This design was run with modified .lib files in place of the original ASAP7 PDK's. Gate delays, capacitances and power were changed (see the excerpt below), so these are not the results of the original ASAP7. The PDK's .lef, .gds and wire RC files are unchanged.

[src/rtl/gomoku_move_scan.sv]
// Gomoku move scanner: walks the 15x15 board in row-major order, scores every empty cell
// from its line windows and keeps the best. Optional macro GOMOKU_CENTER_BIAS_EN favours the centre.
module gomoku_move_scan (
  input  logic        clk,
  input  logic        rst,
  input  logic        start,
  input  logic        abort,
  input  logic        ai_color,
  output logic [3:0]  consider_y,
  output logic [3:0]  consider_x,
  input  logic [8:0]  black_y,
  input  logic [8:0]  black_x,
  input  logic [8:0]  black_yx,
  input  logic [8:0]  black_xy,
  input  logic [8:0]  white_y,
  input  logic [8:0]  white_x,
  input  logic [8:0]  white_yx,
  input  logic [8:0]  white_xy,
  output logic        busy,
  output logic        done,
  output logic        valid,
  output logic [3:0]  best_y,
  output logic [3:0]  best_x,
  output logic [15:0] best_score
);

  typedef enum logic [1:0] {IDLE, SCAN, DONE} state_t;

  state_t      state, state_nx;
  logic [3:0]  cur_y, cur_x;
  logic        color_q;
  logic        found_q, found_nx;
  logic [3:0]  cand_y, cand_x, cand_y_nx, cand_x_nx;
  logic [15:0] cand_score, cand_score_nx;
  logic [15:0] cell_score, bias, total_score;
  logic        occupied, take, last_cell;
  logic [8:0]  blk_w [4];
  logic [8:0]  wht_w [4];

  // Run through the centre: adjacent set bits on each side, capped at a five-in-a-row threat.
  function automatic logic [2:0] run_len(input logic [8:0] w);
    logic [3:0] n;
    logic       lo_go, hi_go;
    n     = '0;
    lo_go = 1'b1;
    hi_go = 1'b1;
    for (int k = 1; k <= 4; k++) begin
      lo_go = lo_go & w[4-k];
      hi_go = hi_go & w[4+k];
      n     = n + {3'b000, lo_go} + {3'b000, hi_go};
    end
    return (n > 4'd4) ? 3'd4 : n[2:0];
  endfunction

  function automatic logic [15:0] weight(input logic [2:0] len, input logic own);
    logic [15:0] w;
    case (len)
      3'd1:    w = own ? 16'd10    : 16'd5;
      3'd2:    w = own ? 16'd100   : 16'd50;
      3'd3:    w = own ? 16'd1000  : 16'd500;
      3'd4:    w = own ? 16'd10000 : 16'd5000;
      default: w = 16'd0;
    endcase
    return w;
  endfunction

  assign blk_w = '{black_y, black_x, black_yx, black_xy};
  assign wht_w = '{white_y, white_x, white_yx, white_xy};

  // NOTE: blocking assignments are correct here: the sum is combinational and each
  // loop iteration must see the previous partial result.
  always_comb begin
    cell_score = '0;
    for (int i = 0; i < 4; i++) begin
      cell_score = cell_score
                 + weight(run_len(color_q ? wht_w[i] : blk_w[i]), 1'b1)
                 + weight(run_len(color_q ? blk_w[i] : wht_w[i]), 1'b0);
    end
  end

`ifdef GOMOKU_CENTER_BIAS_EN
  logic [3:0] dist_y, dist_x;
  logic [4:0] dist;
  always_comb begin
    dist_y = (cur_y >= 4'd7) ? cur_y - 4'd7 : 4'd7 - cur_y;
    dist_x = (cur_x >= 4'd7) ? cur_x - 4'd7 : 4'd7 - cur_x;
    dist   = {1'b0, dist_y} + {1'b0, dist_x};
    bias   = 16'd14 - {11'd0, dist};
  end
`else
  assign bias = '0;
`endif

  assign total_score = cell_score + bias;
  assign occupied    = black_y[4] | white_y[4];
  // The first empty cell wins unconditionally; strict '>' keeps the earliest cell on ties.
  assign take        = !occupied && (!found_q || (total_score > cand_score));
  assign last_cell   = (cur_y == 4'd14) && (cur_x == 4'd14);

  assign found_nx      = found_q | take;
  assign cand_y_nx     = take ? cur_y       : cand_y;
  assign cand_x_nx     = take ? cur_x       : cand_x;
  assign cand_score_nx = take ? total_score : cand_score;

  always_ff @(posedge clk or negedge rst) begin
    if (!rst) state <= IDLE;
    else      state <= state_nx;
  end

  // NOTE: every output of this block gets a default first so no path infers a latch.
  always_comb begin
    state_nx   = state;
    busy       = 1'b0;
    done       = 1'b0;
    consider_y = '0;
    consider_x = '0;
    case (state)
      IDLE: if (start && !abort) state_nx = SCAN;
      SCAN: begin
        busy       = 1'b1;
        consider_y = cur_y;
        consider_x = cur_x;
        if (abort)          state_nx = IDLE;
        else if (last_cell) state_nx = DONE;
      end
      DONE: begin
        done     = 1'b1;
        state_nx = IDLE;
      end
      default: state_nx = IDLE;
    endcase
  end

  // NOTE: sequential state uses non-blocking assignments so all registers update together.
  always_ff @(posedge clk or negedge rst) begin
    if (!rst) begin
      cur_y      <= '0;
      cur_x      <= '0;
      color_q    <= 1'b0;
      found_q    <= 1'b0;
      cand_y     <= '0;
      cand_x     <= '0;
      cand_score <= '0;
      valid      <= 1'b0;
      best_y     <= 4'd7;
      best_x     <= 4'd7;
      best_score <= '0;
    end else if (state == IDLE && start && !abort) begin
      cur_y   <= '0;
      cur_x   <= '0;
      found_q <= 1'b0;
      color_q <= ai_color;
    end else if (state == SCAN && !abort) begin
      found_q    <= found_nx;
      cand_y     <= cand_y_nx;
      cand_x     <= cand_x_nx;
      cand_score <= cand_score_nx;
      if (cur_x == 4'd14) begin
        cur_x <= '0;
        cur_y <= cur_y + 4'd1;
      end else begin
        cur_x <= cur_x + 4'd1;
      end
      if (last_cell) begin
        valid      <= found_nx;
        best_y     <= found_nx ? cand_y_nx     : 4'd7;
        best_x     <= found_nx ? cand_x_nx     : 4'd7;
        best_score <= found_nx ? cand_score_nx : 16'd0;
      end
    end
  end

endmodule

[config.mk]
export PLATFORM = asap7
export DESIGN_NAME = gomoku_move_scan
export DESIGN_NICKNAME = d
export VERILOG_FILES = /design/src/rtl/gomoku_move_scan.sv
export SDC_FILE = /design/constraint.sdc
export NUM_CORES = 1
export LEC_CHECK = 0
export BUFFER_PORTS_ARGS = -buffer_cell BUFx2_ASAP7_75t_R
export CORE_MARGIN = 1
export CORE_UTILIZATION = 40
export CORNER = TC
export DETAILED_ROUTE_END_ITERATION = 8
export PLACE_DENSITY_LB_ADDON = 0.15
export SLEW_MARGIN = 20
export SYNTH_ARGS = -nofsm -noshare
export SYNTH_HDL_FRONTEND = slang
export SYNTH_SLANG_ARGS = --single-unit
export TC_NLDM_LIB_FILES = /design/modified/asap7sc7p5t_AO_RVT_TT_nldm_211120.lib /design/modified/asap7sc7p5t_INVBUF_RVT_TT_nldm_220122.lib /design/modified/asap7sc7p5t_OA_RVT_TT_nldm_211120.lib /design/modified/asap7sc7p5t_SIMPLE_RVT_TT_nldm_211120.lib /design/modified/asap7sc7p5t_SEQ_RVT_TT_nldm_220123.lib
[constraint.sdc]
# times in ps, capacitances in fF
create_clock -name clk -period 3920 [get_ports clk]
set_clock_uncertainty 5 [all_clocks]
set_input_delay 1176 -clock clk [delete_from_list [all_inputs] [get_ports clk]]
set_output_delay 1176 -clock clk [all_outputs]
set_load 3 [all_outputs]
[asap7_excerpts/config.mk]
# Excerpt of asap7/config.mk
# A value set with ?= is a default, which the design's own settings replace.
export DONT_USE_CELLS          = *x1p*_ASAP7* *xp*_ASAP7*
export DONT_USE_CELLS          += SDF* ICG*
export IO_PLACER_H             ?= M4
export IO_PLACER_V             ?= M5
export MIN_ROUTING_LAYER       ?= M2
export MIN_CLK_ROUTING_LAYER   ?= M4
export MAX_ROUTING_LAYER       ?= M7
[asap7_excerpts/tech.lef]
# Excerpt of asap7/lef/asap7_tech_1x_201209.lef
LAYER M2
  TYPE ROUTING ;
  DIRECTION HORIZONTAL ;
  WIDTH 0.018 ;
  PITCH 0.045 0.036 ;
END M2
LAYER M3
  TYPE ROUTING ;
  DIRECTION VERTICAL ;
  PITCH 0.036 ;
  WIDTH 0.018 ;
END M3
LAYER M4
  TYPE ROUTING ;
  DIRECTION HORIZONTAL ;
  PITCH 0.048 ;
  WIDTH 0.024 ;
END M4
LAYER M5
  TYPE ROUTING ;
  DIRECTION VERTICAL ;
  PITCH 0.048 ;
  WIDTH 0.024 ;
END M5
LAYER M6
  TYPE ROUTING ;
  DIRECTION HORIZONTAL ;
  PITCH 0.064 ;
  WIDTH 0.032 ;
END M6
LAYER M7
  TYPE ROUTING ;
  DIRECTION VERTICAL ;
  PITCH 0.064 ;
  WIDTH 0.032 ;
  TYPE ROUTING ;
  DIRECTION VERTICAL ;
END M7
# Excerpt of asap7/lef/asap7sc7p5t_28_R_1x_220121a.lef
SITE asap7sc7p5t
  CLASS CORE ;
  SIZE 0.054 BY 0.270 ;
END asap7sc7p5t
[asap7_excerpts/setRC.tcl]
# Excerpt of asap7/setRC.tcl
# kohm/um and fF/um, for estimates until the routed wires are extracted.
set_layer_rc -layer M2 -resistance 4.62311E-02 -capacitance 1.84542E-01
set_layer_rc -layer M3 -resistance 3.63251E-02 -capacitance 1.53955E-01
set_layer_rc -layer M4 -resistance 2.03083E-02 -capacitance 1.89434E-01
set_layer_rc -layer M5 -resistance 1.93005E-02 -capacitance 1.71593E-01
set_layer_rc -layer M6 -resistance 1.18619E-02 -capacitance 1.76146E-01
set_layer_rc -layer M7 -resistance 1.25311E-02 -capacitance 1.47030E-01
set_wire_rc -signal -resistance 3.23151E-02 -capacitance 1.73323E-01
set_wire_rc -clock -resistance 5.13971E-02 -capacitance 1.44549E-01
[asap7_excerpts/modified/cells.lib]
/* modified .lib: these are not the original PDK's values */
/* An excerpt, not the whole library; the values are the modified ones that the flow read. It holds,
   for a selection of cell families, the type with the most instances after synthesis (run 1). Some
   cells of the worst setup path after layout (run 1) are included. Delay tables are given for some
   arcs of that path, cut to the rows and columns near its slews and loads. Where several tables fit
   an arc's edges, the slowest sets its delay; tables that set no delay on this path are left out.
   Further tables are examples, with their first few index points only. All files have the units and
   conditions of the first. Everything else is left out. */
/* /design/modified/asap7sc7p5t_AO_RVT_TT_nldm_211120.lib (modified) */
library (asap7sc7p5t_AO_RVT_TT_nldm_211120) {
  delay_model : table_lookup;
  capacitive_load_unit (1,ff);
  leakage_power_unit : "1pW";
  time_unit : "1ps";
  voltage_unit : "1V";
  input_threshold_pct_fall : 50;
  input_threshold_pct_rise : 50;
  nom_voltage : 0.7;
  output_threshold_pct_fall : 50;
  output_threshold_pct_rise : 50;
  slew_lower_threshold_pct_fall : 10;
  slew_lower_threshold_pct_rise : 10;
  slew_upper_threshold_pct_fall : 90;
  slew_upper_threshold_pct_rise : 90;
  lu_table_template (delay_template_7x7_x1) {
    variable_1 : input_net_transition;
    variable_2 : total_output_net_capacitance;
  }
  cell (AO21x1_ASAP7_75t_R) {
    area : 0.08748;
    leakage_power () {
      value : 149.24;
    }
    pin (Y) {
      direction : output;
      function : "(A1 * A2) + (B)";
      max_capacitance : 46.08;
    }
    pin (A1) {
      direction : input;
      capacitance : 0.617188;
    }
    pin (A2) {
      direction : input;
      capacitance : 0.632722;
    }
    pin (B) {
      direction : input;
      capacitance : 0.633518;
    }
  }
  cell (AO221x1_ASAP7_75t_R) {
    area : 0.1458;
    pin (Y) {
      direction : output;
      function : "(A1 * A2) + (B1 * B2) + (C)";
      max_capacitance : 46.08;
      timing () {
        related_pin : "C";
        timing_sense : positive_unate;
        timing_type : combinational;
        when : "(A1 * !A2 * B1 * !B2)";
        cell_fall (delay_template_7x7_x1) {
          index_1 ("10, 20, 40");
          index_2 ("0.72, 1.44");
          values ( \
            "61.4545, 68.6881", \
            "66.3935, 73.6603", \
            "75.9193, 83.1788" \
          );
        }
      }
    }
    pin (A1) {
      direction : input;
      capacitance : 0.52382;
    }
    pin (A2) {
      direction : input;
      capacitance : 0.485743;
    }
    pin (B1) {
      direction : input;
      capacitance : 0.574798;
    }
    pin (B2) {
      direction : input;
      capacitance : 0.538299;
    }
    pin (C) {
      direction : input;
      capacitance : 0.53464;
    }
  }
}
/* /design/modified/asap7sc7p5t_INVBUF_RVT_TT_nldm_220122.lib (modified) */
library (asap7sc7p5t_INVBUF_RVT_TT_nldm_211120) {
  lu_table_template (delay_template_7x7_x1) {
    variable_1 : input_net_transition;
    variable_2 : total_output_net_capacitance;
  }
  cell (BUFx2_ASAP7_75t_R) {
    area : 0.0729;
    leakage_power () {
      value : 122.783;
    }
    pin (Y) {
      direction : output;
      function : "A";
      max_capacitance : 92.16;
    }
    pin (A) {
      direction : input;
      capacitance : 0.790733;
    }
  }
  cell (BUFx3_ASAP7_75t_R) {
    area : 0.08748;
    pin (Y) {
      direction : output;
      function : "A";
      max_capacitance : 92.16;
      timing () {
        related_pin : "A";
        timing_sense : positive_unate;
        timing_type : combinational;
        cell_rise (delay_template_7x7_x1) {
          index_1 ("80, 160, 320");
          index_2 ("23.04, 46.08");
          values ( \
            "99.9188, 148.36", \
            "115.455, 164.067", \
            "135.89, 184.217" \
          );
        }
      }
    }
    pin (A) {
      direction : input;
      capacitance : 0.931793;
    }
  }
  cell (INVx1_ASAP7_75t_R) {
    area : 0.04374;
    leakage_power () {
      value : 69.576;
    }
    pin (Y) {
      direction : output;
      function : "!A";
      max_capacitance : 46.08;
      timing () {
        related_pin : "A";
        timing_sense : negative_unate;
        timing_type : combinational;
        cell_rise (delay_template_7x7_x1) {
          index_1 ("10, 20, 40");
          index_2 ("1.44, 2.88, 5.76");
          values ( \
            "16.4946, 24.5843, 40.808", \
            "21.6814, 30.0537, 46.0896", \
            "29.392, 40.0953, 56.7459" \
          );
        }
      }
    }
    pin (A) {
      direction : input;
      capacitance : 0.663323;
    }
  }
}
/* /design/modified/asap7sc7p5t_OA_RVT_TT_nldm_211120.lib (modified) */
library (asap7sc7p5t_OA_RVT_TT_nldm_211120) {
  lu_table_template (delay_template_7x7_x1) {
    variable_1 : input_net_transition;
    variable_2 : total_output_net_capacitance;
  }
  cell (OA211x2_ASAP7_75t_R) {
    area : 0.11664;
    leakage_power () {
      value : 218.655;
    }
    pin (Y) {
      direction : output;
      function : "(A1 * B * C) + (A2 * B * C)";
      max_capacitance : 92.16;
    }
    pin (A1) {
      direction : input;
      capacitance : 0.600353;
    }
    pin (A2) {
      direction : input;
      capacitance : 0.635797;
    }
    pin (B) {
      direction : input;
      capacitance : 0.484389;
    }
    pin (C) {
      direction : input;
      capacitance : 0.497478;
    }
  }
  cell (OA221x2_ASAP7_75t_R) {
    area : 0.23328;
    pin (Y) {
      direction : output;
      function : "(A1 * B1 * C) + (A1 * B2 * C) + (A2 * B1 * C) + (A2 * B2 * C)";
      max_capacitance : 92.16;
      timing () {
        related_pin : "B2";
        timing_sense : positive_unate;
        timing_type : combinational;
        when : "(A1 * !A2 * !B1 * C)";
        cell_fall (delay_template_7x7_x1) {
          index_1 ("20, 40");
          index_2 ("1.44, 2.88");
          values ( \
            "69.0553, 76.558", \
            "81.7747, 89.2425" \
          );
        }
      }
    }
    pin (A1) {
      direction : input;
      capacitance : 1.06525;
    }
    pin (A2) {
      direction : input;
      capacitance : 1.14157;
    }
    pin (B1) {
      direction : input;
      capacitance : 1.04254;
    }
    pin (B2) {
      direction : input;
      capacitance : 1.12244;
    }
    pin (C) {
      direction : input;
      capacitance : 1.10469;
    }
  }
}
/* /design/modified/asap7sc7p5t_SIMPLE_RVT_TT_nldm_211120.lib (modified) */
library (asap7sc7p5t_SIMPLE_RVT_TT_nldm_211120) {
  lu_table_template (delay_template_7x7_x1) {
    variable_1 : input_net_transition;
    variable_2 : total_output_net_capacitance;
  }
  power_lut_template (power_template_7x7_x1) {
    variable_1 : input_transition_time;
    variable_2 : total_output_net_capacitance;
  }
  cell (AND2x2_ASAP7_75t_R) {
    area : 0.08748;
    leakage_power () {
      value : 155.777;
    }
    pin (Y) {
      direction : output;
      function : "(A * B)";
      max_capacitance : 92.16;
      internal_power () {
        related_pin : "B";
        rise_power (power_template_7x7_x1) {
          index_1 ("5, 10");
          index_2 ("1.44, 2.88");
          values ( \
            "0.208365, 0.217799", \
            "0.204341, 0.21367" \
          );
        }
      }
    }
    pin (A) {
      direction : input;
      capacitance : 0.623491;
    }
    pin (B) {
      direction : input;
      capacitance : 0.678955;
    }
  }
  cell (AND3x1_ASAP7_75t_R) {
    area : 0.08748;
    pin (Y) {
      direction : output;
      function : "(A * B * C)";
      max_capacitance : 46.08;
      timing () {
        related_pin : "A";
        timing_sense : positive_unate;
        timing_type : combinational;
        cell_rise (delay_template_7x7_x1) {
          index_1 ("20, 40, 80, 160");
          index_2 ("2.88, 5.76, 11.52");
          values ( \
            "69.9471, 92.7533, 136.928", \
            "79.7252, 102.572, 146.675", \
            "92.5603, 115.862, 160.547", \
            "110.938, 134.12, 178.778" \
          );
        }
      }
    }
    pin (A) {
      direction : input;
      capacitance : 0.760784;
    }
    pin (B) {
      direction : input;
      capacitance : 0.713389;
    }
    pin (C) {
      direction : input;
      capacitance : 0.712454;
    }
  }
  cell (FAx1_ASAP7_75t_R) {
    area : 0.20412;
    leakage_power () {
      value : 299.186;
    }
    pin (CON) {
      direction : output;
      function : "(!A * !B) + (!A * !CI) + (!B * !CI)";
      max_capacitance : 46.08;
      internal_power () {
        related_pin : "CI";
        when : "(!A * B)";
        rise_power (power_template_7x7_x1) {
          index_1 ("5, 10");
          index_2 ("0.72, 1.44, 2.88");
          values ( \
            "0.200126, 0.200903, 0.201639", \
            "0.198711, 0.199395, 0.2003" \
          );
        }
      }
    }
    pin (SN) {
      direction : output;
      function : "(A * B * !CI) + (A * !B * CI) + (!A * B * CI) + (!A * !B * !CI)";
      max_capacitance : 46.08;
      timing () {
        related_pin : "CON";
        timing_sense : negative_unate;
        timing_type : combinational_fall;
        when : "(A * B * !CI)";
        cell_fall (delay_template_7x7_x1) {
          index_1 ("40, 80");
          index_2 ("0.72, 1.44, 2.88");
          values ( \
            "19.9324, 25.2603, 33.8037", \
            "25.9652, 33.2976, 44.7482" \
          );
        }
      }
    }
    pin (A) {
      direction : input;
      capacitance : 1.91831;
    }
    pin (B) {
      direction : input;
      capacitance : 2.09655;
    }
    pin (CI) {
      direction : input;
      capacitance : 1.56918;
    }
  }
  cell (NAND2x1_ASAP7_75t_R) {
    area : 0.08748;
    leakage_power () {
      value : 136.853;
    }
    pin (Y) {
      direction : output;
      function : "(!A) + (!B)";
      max_capacitance : 46.08;
      timing () {
        related_pin : "A";
        timing_sense : negative_unate;
        timing_type : combinational;
        cell_rise (delay_template_7x7_x1) {
          index_1 ("5, 10");
          index_2 ("0.72, 1.44, 2.88");
          values ( \
            "11.7261, 15.0757, 21.6088", \
            "13.6645, 17.124, 23.6353" \
          );
        }
      }
    }
    pin (A) {
      direction : input;
      capacitance : 1.37635;
    }
    pin (B) {
      direction : input;
      capacitance : 1.37656;
    }
  }
  cell (NOR2x1_ASAP7_75t_R) {
    area : 0.08748;
    leakage_power () {
      value : 74.6771;
    }
    pin (Y) {
      direction : output;
      function : "(!A * !B)";
      max_capacitance : 46.08;
      timing () {
        related_pin : "A";
        timing_sense : negative_unate;
        timing_type : combinational;
        cell_rise (delay_template_7x7_x1) {
          index_1 ("5, 10");
          index_2 ("0.72, 1.44, 2.88");
          values ( \
            "12.2499, 15.953, 23.2483", \
            "14.2345, 17.9669, 25.3" \
          );
        }
      }
    }
    pin (A) {
      direction : input;
      capacitance : 1.22166;
    }
    pin (B) {
      direction : input;
      capacitance : 1.24096;
    }
  }
  cell (OR3x1_ASAP7_75t_R) {
    area : 0.08748;
    leakage_power () {
      value : 163.986;
    }
    pin (Y) {
      direction : output;
      function : "(A) + (B) + (C)";
      max_capacitance : 46.08;
      timing () {
        related_pin : "A";
        timing_sense : positive_unate;
        timing_type : combinational;
        cell_fall (delay_template_7x7_x1) {
          index_1 ("20, 40");
          index_2 ("2.88, 5.76, 11.52");
          values ( \
            "54.0362, 68.2628, 94.6873", \
            "61.788, 75.9762, 102.445" \
          );
        }
      }
    }
    pin (A) {
      direction : input;
      capacitance : 0.733471;
    }
    pin (B) {
      direction : input;
      capacitance : 0.685797;
    }
    pin (C) {
      direction : input;
      capacitance : 0.686152;
    }
  }
  cell (TIEHIx1_ASAP7_75t_R) {
    area : 0.04374;
    leakage_power () {
      value : 0.990821;
    }
    pin (H) {
      direction : output;
      function : "1";
    }
  }
  cell (XNOR2x2_ASAP7_75t_R) {
    area : 0.16038;
    leakage_power () {
      value : 279.114;
    }
    pin (Y) {
      direction : output;
      function : "(A * B) + (!A * !B)";
      max_capacitance : 92.16;
      timing () {
        related_pin : "A";
        timing_sense : positive_unate;
        timing_type : combinational;
        when : "B";
        cell_rise (delay_template_7x7_x1) {
          index_1 ("5, 10, 20");
          index_2 ("1.44, 2.88, 5.76");
          values ( \
            "40.4428, 47.2681, 58.9893", \
            "42.5752, 49.3996, 61.1232", \
            "46.7271, 53.5289, 65.2089" \
          );
        }
      }
    }
    pin (A) {
      direction : input;
      capacitance : 1.30336;
    }
    pin (B) {
      direction : input;
      capacitance : 1.26007;
    }
  }
}
/* /design/modified/asap7sc7p5t_SEQ_RVT_TT_nldm_220123.lib (modified) */
library (asap7sc7p5t_SEQ_RVT_TT_nldm_220123) {
  lu_table_template (delay_template_7x7) {
    variable_1 : input_net_transition;
    variable_2 : total_output_net_capacitance;
  }
  power_lut_template (passive_power_template_7x1) {
    variable_1 : input_transition_time;
  }
  cell (DFFASRHQNx1_ASAP7_75t_R) {
    area : 0.37908;
    leakage_power () {
      value : 248.157;
    }
    pin (QN) {
      direction : output;
      function : "IQN";
      max_capacitance : 46.08;
      timing () {
        related_pin : "CLK";
        timing_sense : non_unate;
        timing_type : rising_edge;
        cell_rise (delay_template_7x7) {
          index_1 ("5, 10");
          index_2 ("0.72, 1.44, 2.88");
          values ( \
            "82.5705, 90.9209, 104.653", \
            "85.3472, 93.6949, 107.436" \
          );
        }
      }
    }
    pin (CLK) {
      direction : input;
      capacitance : 0.583253;
      internal_power () {
        when : "(!D * !RESETN * !SETN * !QN)";
        rise_power (passive_power_template_7x1) {
          index_1 ("5, 10");
          values ( \
            "0.245653, 0.242979" \
          );
        }
      }
    }
    pin (D) {
      direction : input;
      capacitance : 0.707716;
    }
    pin (RESETN) {
      direction : input;
      capacitance : 0.932135;
    }
    pin (SETN) {
      direction : input;
      capacitance : 1.36011;
    }
    ff (IQN,IQNN) {
      clear : "!SETN";
      clocked_on : "CLK";
      next_state : "!D";
      preset : "!RESETN";
    }
  }
}
The following results are with the modified .lib, not the original.
# The excerpt's cells in the synthesized netlist (run 1)
[synth_cells_by_type] cell_type="INVx1" n=183 total_area_um2=8.004
[synth_cells_by_type] cell_type="AND2x2" n=116 total_area_um2=10.148
[synth_cells_by_type] cell_type="AO21x1" n=96 total_area_um2=8.398
[synth_cells_by_type] cell_type="FAx1" n=80 total_area_um2=16.330
[synth_cells_by_type] cell_type="DFFASRHQNx1" n=61 total_area_um2=23.124
[synth_cells_by_type] cell_type="AND3x1" n=50 total_area_um2=4.374
[synth_cells_by_type] cell_type="XNOR2x2" n=47 total_area_um2=7.538
[synth_cells_by_type] cell_type="NAND2x1" n=44 total_area_um2=3.849
[synth_cells_by_type] cell_type="NOR2x1" n=42 total_area_um2=3.674
[synth_cells_by_type] cell_type="OR3x1" n=41 total_area_um2=3.587
[synth_cells_by_type] cell_type="BUFx2" n=40 total_area_um2=2.916
[synth_cells_by_type] cell_type="OA211x2" n=36 total_area_um2=4.199
[synth_cells_by_type] cell_type="AO221x1" n=12 total_area_um2=1.750
[synth_cells_by_type] cell_type="BUFx3" n=4 total_area_um2=0.350
[synth_cells_by_type] cell_type="OA221x2" n=1 total_area_um2=0.233
[synth_cells_by_type] cell_type="TIEHIx1" n=1 total_area_um2=0.044
[synth_cells_by_type] cell_type="other types (23)" n=216 total_area_um2=26.725
[synth_cells_by_type] cell_type="all cells" n=1070 total_area_um2=125.242

# Slew, load and delay along the final worst setup path (run 1)
# With extracted wires. A load is pins plus wire; the timer also models wire resistance, so a delay can differ from the table's value at that load.
[layout_launch] kind="in2reg" port_arrival_ps=1176.0
[layout_path_arcs] cell_type="BUFx2" arc="A to Y" edges="rise to rise" wire_delay_in_ps=0.1 input_transition_ps=0.3 load_cap_fF=1.39 arc_delay_ps=24.4 t_out_ps=1200.4
[layout_path_arcs] cell_type="AND2x2" arc="B to Y" edges="rise to rise" wire_delay_in_ps=0.0 input_transition_ps=16.5 load_cap_fF=0.69 arc_delay_ps=40.8 t_out_ps=1241.3
[layout_path_arcs] cell_type="AO21x1" arc="B to Y" edges="rise to rise" wire_delay_in_ps=0.1 input_transition_ps=25.9 load_cap_fF=5.92 arc_delay_ps=81.7 t_out_ps=1323.1
[layout_path_arcs] cell_type="AND3x1" arc="A to Y" edges="rise to rise" wire_delay_in_ps=0.6 input_transition_ps=116.2 load_cap_fF=2.89 arc_delay_ps=100.9 t_out_ps=1424.6
[layout_path_arcs] cell_type="AND2x2" arc="A to Y" edges="rise to rise" wire_delay_in_ps=0.1 input_transition_ps=63.7 load_cap_fF=2.13 arc_delay_ps=61.9 t_out_ps=1486.6
[layout_path_arcs] cell_type="FAx1" arc="B to CON" edges="rise to fall" wire_delay_in_ps=0.1 input_transition_ps=30.7 load_cap_fF=1.74 arc_delay_ps=32.5 t_out_ps=1519.3
[layout_path_arcs] cell_type="FAx1" arc="CON to SN" edges="fall to rise" wire_delay_in_ps=0.0 input_transition_ps=39.9 load_cap_fF=0.74 arc_delay_ps=23.8 t_out_ps=1543.0
[layout_path_arcs] cell_type="INVx1" arc="A to Y" edges="rise to fall" wire_delay_in_ps=0.0 input_transition_ps=40.3 load_cap_fF=1.60 arc_delay_ps=26.4 t_out_ps=1569.4
[layout_path_arcs] cell_type="FAx1" arc="CI to CON" edges="fall to rise" wire_delay_in_ps=0.1 input_transition_ps=29.3 load_cap_fF=2.22 arc_delay_ps=41.6 t_out_ps=1611.1
[layout_path_arcs] cell_type="FAx1" arc="CON to SN" edges="rise to fall" wire_delay_in_ps=0.0 input_transition_ps=66.8 load_cap_fF=0.72 arc_delay_ps=24.0 t_out_ps=1635.1
[layout_path_arcs] cell_type="INVx1" arc="A to Y" edges="fall to rise" wire_delay_in_ps=0.1 input_transition_ps=33.6 load_cap_fF=2.12 arc_delay_ps=31.6 t_out_ps=1666.7
[layout_path_arcs] cell_type="AND3x1" arc="A to Y" edges="rise to rise" wire_delay_in_ps=0.1 input_transition_ps=38.4 load_cap_fF=3.18 arc_delay_ps=81.3 t_out_ps=1748.1
[layout_path_arcs] cell_type="[12 not listed]"
[layout_path_arcs] cell_type="OR3x1" arc="A to Y" edges="fall to fall" wire_delay_in_ps=0.1 input_transition_ps=28.2 load_cap_fF=3.01 arc_delay_ps=57.8 t_out_ps=2589.6
[layout_path_arcs] cell_type="OA31x2" arc="A3 to Y" edges="fall to fall" wire_delay_in_ps=0.2 input_transition_ps=38.8 load_cap_fF=2.30 arc_delay_ps=66.3 t_out_ps=2656.2
[layout_path_arcs] cell_type="OA21x2" arc="A1 to Y" edges="fall to fall" wire_delay_in_ps=0.2 input_transition_ps=31.9 load_cap_fF=2.75 arc_delay_ps=63.9 t_out_ps=2720.3
[layout_path_arcs] cell_type="OA221x2" arc="B2 to Y" edges="fall to fall" wire_delay_in_ps=0.3 input_transition_ps=31.5 load_cap_fF=0.55 arc_delay_ps=71.7 t_out_ps=2792.3
[layout_path_arcs] cell_type="AO32x1" arc="B1 to Y" edges="fall to fall" wire_delay_in_ps=0.0 input_transition_ps=21.3 load_cap_fF=2.91 arc_delay_ps=84.6 t_out_ps=2877.0
[layout_path_arcs] cell_type="OA31x2" arc="A1 to Y" edges="fall to fall" wire_delay_in_ps=0.3 input_transition_ps=53.6 load_cap_fF=0.68 arc_delay_ps=58.6 t_out_ps=2935.8
[layout_path_arcs] cell_type="AO221x1" arc="C to Y" edges="fall to fall" wire_delay_in_ps=0.1 input_transition_ps=23.9 load_cap_fF=0.55 arc_delay_ps=66.5 t_out_ps=3002.4
[layout_path_arcs] cell_type="OA211x2" arc="C to Y" edges="fall to fall" wire_delay_in_ps=0.0 input_transition_ps=23.9 load_cap_fF=2.29 arc_delay_ps=87.7 t_out_ps=3090.2
[layout_path_arcs] cell_type="BUFx3" arc="A to Y" edges="fall to fall" wire_delay_in_ps=0.3 input_transition_ps=35.4 load_cap_fF=28.91 arc_delay_ps=86.3 t_out_ps=3176.8
[layout_path_arcs] cell_type="OAI21x1" arc="A2 to Y" edges="fall to rise" wire_delay_in_ps=2.4 input_transition_ps=123.3 load_cap_fF=2.97 arc_delay_ps=80.0 t_out_ps=3259.1
[layout_path_arcs] cell_type="BUFx3" arc="A to Y" edges="rise to rise" wire_delay_in_ps=0.3 input_transition_ps=109.7 load_cap_fF=26.01 arc_delay_ps=108.0 t_out_ps=3367.4
[layout_path_arcs] cell_type="AO21x1" arc="A2 to Y" edges="rise to rise" wire_delay_in_ps=7.5 input_transition_ps=139.5 load_cap_fF=0.76 arc_delay_ps=73.1 t_out_ps=3448.1
[layout_capture] arrival_ps=3448.2 t_required_ps=3998.5 slack_ps=550.3

The following results are with the modified .lib, not the original.
==> metrics.md, run 1 <==
| Metric | Value |
|---|---|
| Status | finished clean |
| Post-CTS setup buffers | 0 |
| Reg clk slew, reported paths | between 40 and 50 ps |
| Fin. Hold Viols | 0 |
| WL per Instance | 1.91 µm |
| Worst R2R End | cand_score[6] |
| Most frequent CP cell | FAx1 |
| Worst relative slew slack | 31.1% |
| GP Congestion | roughly 0.6 |
| Worst Setup Path Type | primary input to flop |
| Mapped Area | 125 µm² |
| Post-DP Area | 137 µm² |
| Root Driver | BUFx4 |
| Layout area overhead | 11.6% |
| Final period util | 86.0% |
| Diode count | 0 |
| DIE HEIGHT | 19.7 µm |
| Final setup fails | 0 |
| Ys async rst share | 100% |
| Most frequent cell after synthesis | INVx1 |
| Global router's overall resource usage | 8.22% |
| Crit-path slowest cell | FAx1 |
| 1st-iter DRT viols | 247 |
| Vias/cell | ~6.9 |
| CTS Buf Count | 9 |
| Syn avg cell area | 0.117 µm² |
| Crit path max fanout | 29 |
| Max Clk Rate | a little under 300 MHz |
| Delay of the slowest critical-path stage | between 100 and 150 ps |
| Synth top area share | 18.5% |
| Hold_buf cts | 0 |
| Die area | 388 µm² |
| Placeable Area | 310 µm² |
| Post-route setup slack | around 550 ps |
| Register area share after synthesis | 18.5% |
| Routed wl M3 | 1260 µm |
| Starting Density | 40.4% |
| Final TNS setup | 0 ps |
| Synth area leaders | DFFASRHQNx1, FAx1, AND2x2, AO21x1, INVx1 |
| Synth warnings | 1 |
| Remaining global-route overflow | 0 |
| Post-synth cell types | 39 |
| Max-Cap Viols | 0 |
| Most area-hungry cell type in the Yosys netlist | DFFASRHQNx1 |
| Largest net degree at the start of global routing | 56 |
| Drt first pass iters | 4 |
| Post-CTS sizing | 0 |
| Rows | 65 |
| Hold Path Class | flop to flop |
| Hold EP | cand_y[2] |
| Clock Tree Buf Depth | 2 |
| Routed Antenna Nets | 0 |
| Crit. End Element | flop |
| Final Critical Period | around 3400 ps |
| Dpl hpwl | 2120 µm |
| Htree depth | 3 |
| Number of cells on the worst reg-to-reg path | 35 |
| WL M2 | 1070 µm |
| Critical path launch point type | primary input |
| Pre-CTS setup slack | 420 ps |
| DR WL M4 | 205 µm |
| Fin. max-slew vios | 0 |
| RSZ-0062 raised after global routing | no |
| IO buf count | 105 |
| Fill cells | 1736 |
| Required @ worst endpoint | 3998 ps |
| Worst Max-Slew Pin Slew | 221 ps |
| Routed WL | 2580 µm |
| Post-route cell area | 140 µm² |
| IO Pins | 112 |
| Final net count | 1373 |
| Reg-to-Reg Start | color_q |
| Post-route DRC | 0 |
| Vias in the first global route | around 8700 |
| Commonest cells post-synth | INVx1, AND2x2, AO21x1 |
| CTS tree | built |
| Primary FF master, synth | DFFASRHQNx1 |
| Launch point of the worst hold path | cand_y[2] |
| Clk sink count | 61 |
| Vias post-DR | 9380 |
| First-pass GRT wire length | roughly 4200 µm |
| Layout cell share with drive strength beyond 1 | between 30% and 40% |
| Cells after Synth | 1070 |
| Flops & latches, synth | 61 |
| Die width | between 15 and 20 µm |
| Clock Latency Late Sink | 120 ps |
| Flop-to-flop setup slack | 1199 ps |
| CP Data Arrival Time | 3448 ps |
| Hold Crit Depth | 1 |
[cells by family after synthesis]
kind of cell,synth area share (%)
buffers and inverters,9.44
other,0.0349
AND/OR/NAND/NOR,27.2
XOR/XNOR,8.07
flip-flops,18.5
AO/OA/AOI/OAI,21.8
adder cells (fa/ha/maj),15.0
[worst max-delay path: cells and delay by family]
family	cells	cell delay, ps
AOI/OAI and AO/OA	10	734
buffers and inverters	7	344
xor gates and xnor gates	4	332
adders and majority gates	5	359
and+or+nand+nor	7	487
[state kept, by name, indices dropped and copies added (netlist names), 4 cells and up]
| signal | cells |
|---|---|
| best_score | 16 |
| cand_score | 16 |
| best_x | 4 |
| best_y | 4 |
| cand_x | 4 |
| cand_y | 4 |
| cur_x | 4 |
| cur_y | 4 |
[how the worst max path moves through the flow]
stage	to	slack, ps	from
4_1_cts	cand_score[7]	552	black_xy[3]
5_1_grt	cand_score[14]	480	white_x[3]
3_5_place_dp	cand_score[10]	420	black_xy[3]
2_1_floorplan	best_x[3]	693	white_x[3]
6_report	cand_score[6]	550	white_x[3]
3_3_place_gp	cand_score[10]	431	black_xy[3]
[area by class of cell]
class,count,area (µm²),area share (%)
tie cells,61,2.67,1.91
clock buffers,11,1.53,1.10
repair buffers,123,9.43,6.75
inverters,183,8.03,5.75
clock inverters,5,0.919,0.657
well taps,130,3.79,2.71
flip-flops and latches,61,23.1,16.5
multi-input cells,777,90.3,64.6
[layer usage]
layer | vias to the layer above | track usage (%) | part of all wire (%)
M1 | 3614 | - | -
M4 | 48 | 1.94 | 7.9
M7 | - | 0 | 0
M5 | 0 | 1.63 | 1.7
M3 | 402 | 16.3 | 49
M2 | 5316 | 20.2 | 41
M6 | 0 | 0 | 0
[layout by cell type (no fill, tap or decap), drive strengths merged, types with 16 or more instances in the layout]
cell type  count
XOR2          16
AND2         116
XNOR2         47
INV          186
AO21          96
AOI21         36
FA            80
OR3           41
TIEHI         61
OR4           20
AND4          17
OA211         36
DFFASRHQN     61
MAJ           19
OA21          20
BUF          134
NOR2          42
AND3          50
OR2           24
NAND2         45
[per-stage QoR]
step	hold WS (ps)	util, %	instances
6_report	103	45.1	1351
5_1_grt	106	45.1	1351
4_1_cts	103	44.9	1345
3_5_place_dp	105	44.1	1329
3_3_place_gp	104	44.0	1326
2_1_floorplan	101	-	1130
Power of run 1 is left out: the tool's default activity adds up to more than one toggle a clock period on the data nets, which glitch-free logic cannot reach.
==> inputs of run 2 (changes only) <==
- clock period: 3920 -> 3930 ps (I/O delays scaled with it)
The following results are with the modified .lib, not the original.
==> run 2 against run 1 <==
  * Die area stayed put
  * Critical path type unchanged
  * Routed wire length decreased by 0.81%
  * Critical endpoint unchanged
  * Non-clock buffer count is 2 lower
  * Core utilization decreased by 0.056 points
  * Global-route usage is essentially flat
  * Register-to-register slack worse by 9 ps
  * Critical path depth shrank 3
  * Setup slack better by 9.6 ps
  * Highest routed layer unchanged
  * First-iteration DRC count increased by 0.40%
  * Sequential cell count is the same
==> metrics.md, run 2 (synthesized netlist as in run 1, its figures left out) <==
| Metric | Value |
|---|---|
| Delay-heaviest family, CP | compound AO/OA/AOI/OAI gates |
| Placeable Area | 310 µm² (unchanged) |
| Hold Path Class | flop to flop |
| Crit-path slowest cell | FAx1 |
| Post-route DRC | 0 (unchanged) |
| Status | finished clean |
| Post-CTS setup buffers | 0 (unchanged) |
| CP Data Arrival Time | 3448 ps (about the same) |
| Fill cells | 1723 (-0.75%) |
| CTS Buf Count | 9 (unchanged) |
| Register area | 23.1 µm² (unchanged) |
| WL M2 | 1070 µm (unchanged) |
| Crit path max fanout | 29 (unchanged) |
| Layout area overhead | 11.4% |
| Die area | 388 µm² (unchanged) |
| Critical path launch point type | primary input |
| First-pass GRT wire length | 4260 µm (+0.35%) |
| 1st-iter DRT viols | 248 (+0.40%) |
| Clock Latency Late Sink | 119 ps (about the same) |
| Starting Density | 40.4% (unchanged) |
| Vias in the first global route | 8775 (+0.63%) |
| Most frequent cells in the layout | INVx1, AND2x2, BUFx2 |
| Max Clk Rate | 297 MHz |
| CTS tree | built |
| Vias post-DR | 9289 (-0.97%) |
| Worst Max-Slew Pin Slew | 241 ps (+20.7 ps) |
| Routed WL | 2560 µm (-0.81%) |
| Fin. Hold Viols | 0 (unchanged) |
| Worst relative slew slack | 24.6% (-6.5 points) |
| Max-Cap Viols | 0 (unchanged) |
| Fin. max-slew vios | 0 (unchanged) |
| Global router's overall resource usage | 8.25% (+0.024 points) |
| IO Pins | 112 (unchanged) |
| Worst Path Buf+Inv | 5 (-2) |
| Regs by FF count | best_score (16), cand_score (16) |
| Clk sink count | 61 (unchanged) |
| Most frequent CP cell | FAx1 |
| Post-CTS sizing | 0 (unchanged) |
| Crit. End Element | flop |
| Htree depth | 3 (unchanged) |
| WL per Instance | 1.90 µm (-0.67%) |
| Root Driver | BUFx4 |
| Worst Setup Path Type | primary input to flop |
| Clock Tree Buf Depth | 2 (unchanged) |
| Routed wl M3 | 1240 µm (-1.3%) |
| Dpl hpwl | 2110 µm (-0.26%) |
| Largest net degree at the start of global routing | 56 (unchanged) |
| Routed Antenna Nets | 0 (unchanged) |
| Multi-input logic area | 90.3 µm² (unchanged) |
| Final period util | 85.8% |
| Final Critical Period | 3370 ps |
| Vias/cell | 6.89 (-0.82%) |
| Die width | 19.7 µm (unchanged) |
| DIE HEIGHT | 19.7 µm (unchanged) |
| Remaining global-route overflow | 0 (unchanged) |
| Rows | 65 (unchanged) |
| DR WL M4 | 199 µm (-2.9%) |
| Hold_buf cts | 0 (unchanged) |
| Final TNS setup | 0 ps (unchanged) |
| IO buf count | 105 (unchanged) |
| Final setup fails | 0 (unchanged) |
| Layout cell share with drive strength beyond 1 | 35.2% (-0.11 points) |
| Final net count | 1371 (-0.15%) |
| Drt first pass iters | 4 (unchanged) |
| Required @ worst endpoint | 4008 ps (+9 ps) |
| Reg clk slew, reported paths | 43 ps (-3 ps) |
| Commonest non-fill, non-tap cell in the layout | INVx1 |
| Diode count | 0 (unchanged) |
| RSZ-0062 raised after global routing | no |
| Delay of the slowest critical-path stage | 146 ps (+9 ps) |
| GP Congestion | 0.598 (-0.30%) |
[run 2: cell types whose count changed in the layout (fill, tap and decap cells not counted), sizes merged]
cell  before  now
BUF      134  132
[run 2: per-layer routing]
| metal | global-route usage, % | vias to the layer above | share of wire [%] |
|---|---|---|---|
| M1 | - | 3613 | - |
| M2 | 20.1 | 5209 | 42 |
| M3 | 16.2 | 420 | 49 |
| M4 | 2.28 | 47 | 7.8 |
| M5 | 1.55 | 0 | 1.8 |
| M6 | 0 | 0 | 0 |
| M7 | 0 | - | 0 |
[run 2: layout make-up]
cell class                      instances  area share [%]
Sequential cell                        61            16.6
Timing Repair Buffer                  121            6.63
Clock inverter                          5           0.658
Multi-Input combinational cell        777            64.7
Tap cell                              130            2.72
Inverter                              183            5.76
Clock buffer                           11            1.10
Tie cell                               61            1.91
[run 2: through the flow]
| stage | worst slack, ps | cells | instance area (µm²) | hold slack (ps) | utilization, % |
|---|---|---|---|---|---|
| after detailed placement | 423 | 1329 | 137 | 105 | 44.1 |
| final | 560 | 1349 | 140 | 102 | 45.0 |
| after floorplan | 700 | 1130 | 128 | 101 | - |
| after CTS | 554 | 1345 | 139 | 103 | 44.9 |
| after global placement | 438 | 1326 | 136 | 104 | 44.0 |
| after global routing | 470 | 1349 | 140 | 106 | 45.0 |
[run 2: worst paths after layout]
kind,from,endpoint,slack (ps),depth (start not counted)
worst min-delay path,cand_x[2],cand_x[2],102,1
worst max register to register,color_q,cand_score[6],1190,36
max in group asynchronous,rst,best_score[7],2659,2
worst max-delay path,black_xy[3],cand_score[6],560,30
min in group asynchronous,rst,state[1],1054,1
worst min register to register,cand_x[2],cand_x[2],102,1
Power of run 2 is left out for the same reason.
==> inputs of run 3 (changes only) <==
- CTS_CLUSTER_DIAMETER: default -> 10
- PLACE_DENSITY: default -> 0.57
- PLACE_DENSITY_LB_ADDON: 0.15 -> default
The following results are with the modified .lib, not the original.
==> run 3 against run 2 <==
  * Worst hold slack gained 0.65 ps
  * Sequential cell count unchanged
  * Critical path depth rose by 4
  * Die area did not move
  * Routed wire length is 0.94% lower
  * Register-to-register slack lost 32 ps
  * Non-clock buffer count shrank 4
  * Highest routed layer unchanged
  * Via count decreased by 1.1%
  * Setup slack got worse by 46 ps
==> metrics.md, run 3 (synthesized netlist as in run 1, its figures left out) <==
| Metric | Value |
|---|---|
| Vias/cell | 6.83 (-0.78%) |
| Layout cell share with drive strength beyond 1 | 35.0% (-0.21 points) |
| Multi-input logic area | 90.3 µm² (unchanged) |
| Required @ worst endpoint | 4006 ps (-2 ps) |
| Rows | 65 (unchanged) |
| Clk sink count | 61 (unchanged) |
| Fin. Hold Viols | 0 (unchanged) |
| Crit-path slowest cell | FAx1 |
| WL per Instance | 1.89 µm (-0.64%) |
| Placeable Area | 310 µm² (unchanged) |
| Hold Path Class | flop to flop |
| Regs by FF count | best_score (16), cand_score (16) |
| Final setup fails | 0 (unchanged) |
| Fin. max-slew vios | 0 (unchanged) |
| Fill cells | 1672 (-3.0%) |
| Routed Antenna Nets | 0 (unchanged) |
| Htree depth | 3 (unchanged) |
| Crit. End Element | flop |
| WL M2 | 1070 µm (about the same) |
| Reg clk slew, reported paths | 44 ps (about the same) |
| Worst Max-Slew Pin Slew | 221 ps (-20.0 ps) |
| Worst relative slew slack | 30.9% (+6.2 points) |
| Root Driver | BUFx4 |
| Routed WL | 2540 µm (-0.94%) |
| Global router's overall resource usage | 8.05% (-0.19 points) |
| IO Pins | 112 (unchanged) |
| Max Clk Rate | 293 MHz (-1.3%) |
| Max-Cap Viols | 0 (unchanged) |
| CTS tree | built |
| IO buf count | 105 (unchanged) |
| Final TNS setup | 0 ps (unchanged) |
| Delay of the slowest critical-path stage | 138 ps (-7 ps) |
| Post-CTS setup buffers | 0 (unchanged) |
| Drt first pass iters | 4 (unchanged) |
| Crit path max fanout | 20 (-31%) |
| CP Data Arrival Time | 3492 ps (+44 ps) |
| 1st-iter DRT viols | 333 (+34%) |
| Diode count | 0 (unchanged) |
| Largest net degree at the start of global routing | 65 (+16%) |
| Most frequent cells in the layout | INVx1, AND2x2, BUFx2 |
| Final period util | 86.9% (+1.2 points) |
| DIE HEIGHT | 19.7 µm (unchanged) |
| GP Congestion | 0.593 (-0.94%) |
| CTS Buf Count | 9 (unchanged) |
| Die width | 19.7 µm (unchanged) |
| Dpl hpwl | 2080 µm (-1.5%) |
| Hold_buf cts | 0 (unchanged) |
| Vias post-DR | 9189 (-1.1%) |
| Commonest non-fill, non-tap cell in the layout | INVx1 |
| Status | finished clean |
| Layout area overhead | 11.3% |
| Routed wl M3 | 1230 µm (-1.2%) |
| Critical path launch point type | primary input |
| Remaining global-route overflow | 0 (unchanged) |
| Clock Tree Buf Depth | 2 (unchanged) |
| Die area | 388 µm² (unchanged) |
| Most frequent CP cell | FAx1 |
| Final net count | 1367 (-0.29%) |
| Vias in the first global route | 8673 (-1.2%) |
| Final Critical Period | 3416 ps (+45.5 ps) |
| Clock Latency Late Sink | 120 ps (about the same) |
| First-pass GRT wire length | 4180 µm (-1.9%) |
| Worst Setup Path Type | primary input to flop |
| DR WL M4 | 184 µm (-7.5%) |
| Starting Density | 40.4% (unchanged) |
| Post-route DRC | 0 (unchanged) |
| Register area | 23.1 µm² (unchanged) |
| RSZ-0062 raised after global routing | no |
| Post-CTS sizing | 0 (unchanged) |
-- run 3: cell types whose count changed in the layout (fill, tap and decap cells not counted) --
cell          change
BUFx2             -1
BUFx24            +1
BUFx6f            +2
BUFx10            -1
BUFx3             -4
INVx4             -1
CKINVDCx5p33      -1
INVx5             +1
-- run 3: through the flow --
step	std cells	setup slack (ps)	hold WS (ps)	cell area (µm²)	utilization (%)
after detailed placement	1327	399	105	136	44.0
after CTS	1343	521	103	139	44.9
after floorplan	1130	700	101	128	-
after global placement	1325	414	104	136	44.0
final	1345	514	103	139	45.0
after global routing	1345	448	107	139	45.0
-- run 3: path summary, 6_finish.rpt --
check	depth (start not counted)	to	slack, ps	startpoint
max	34	cand_score[8]	514	white_x[3]
min	1	cand_x[2]	103	cand_x[2]
max reg2reg	36	cand_score[8]	1158	color_q
min reg2reg	1	cand_x[2]	103	cand_x[2]
max in group asynchronous	2	best_y[1]	2587	rst
min in group asynchronous	1	state[0]	1053	rst
-- run 3: cell type report --
| class | count | share of cell area [%] |
|---|---|---|
| clock inverter | 4 | 0.439 |
| sequential | 61 | 16.6 |
| multi-input combinational | 777 | 64.8 |
| clock buffer | 12 | 1.41 |
| tap | 130 | 2.72 |
| timing repair buffer | 117 | 6.40 |
| tie | 61 | 1.91 |
| inverter | 183 | 5.76 |
-- run 3: critical path: cells and delay by family --
family / cells / cell delay [ps]
adders and majority gates: 5 / 363
xor gates and xnor gates: 4 / 331
buffers and inverters: 8 / 375
and+or+nand+nor: 7 / 490
AOI/OAI and AO/OA: 10 / 736
-- run 3: metal layers --
layer / track usage, % / vias to the layer above / share of wire, %
M1: - / 3602 / -
M2: 19.9 / 5150 / 42
M3: 15.8 / 391 / 48
M4: 1.89 / 46 / 7.3
M5: 1.60 / 0 / 2.0
M6: 0 / 0 / 0
M7: 0 / - / 0
Power of run 3 is left out for the same reason.
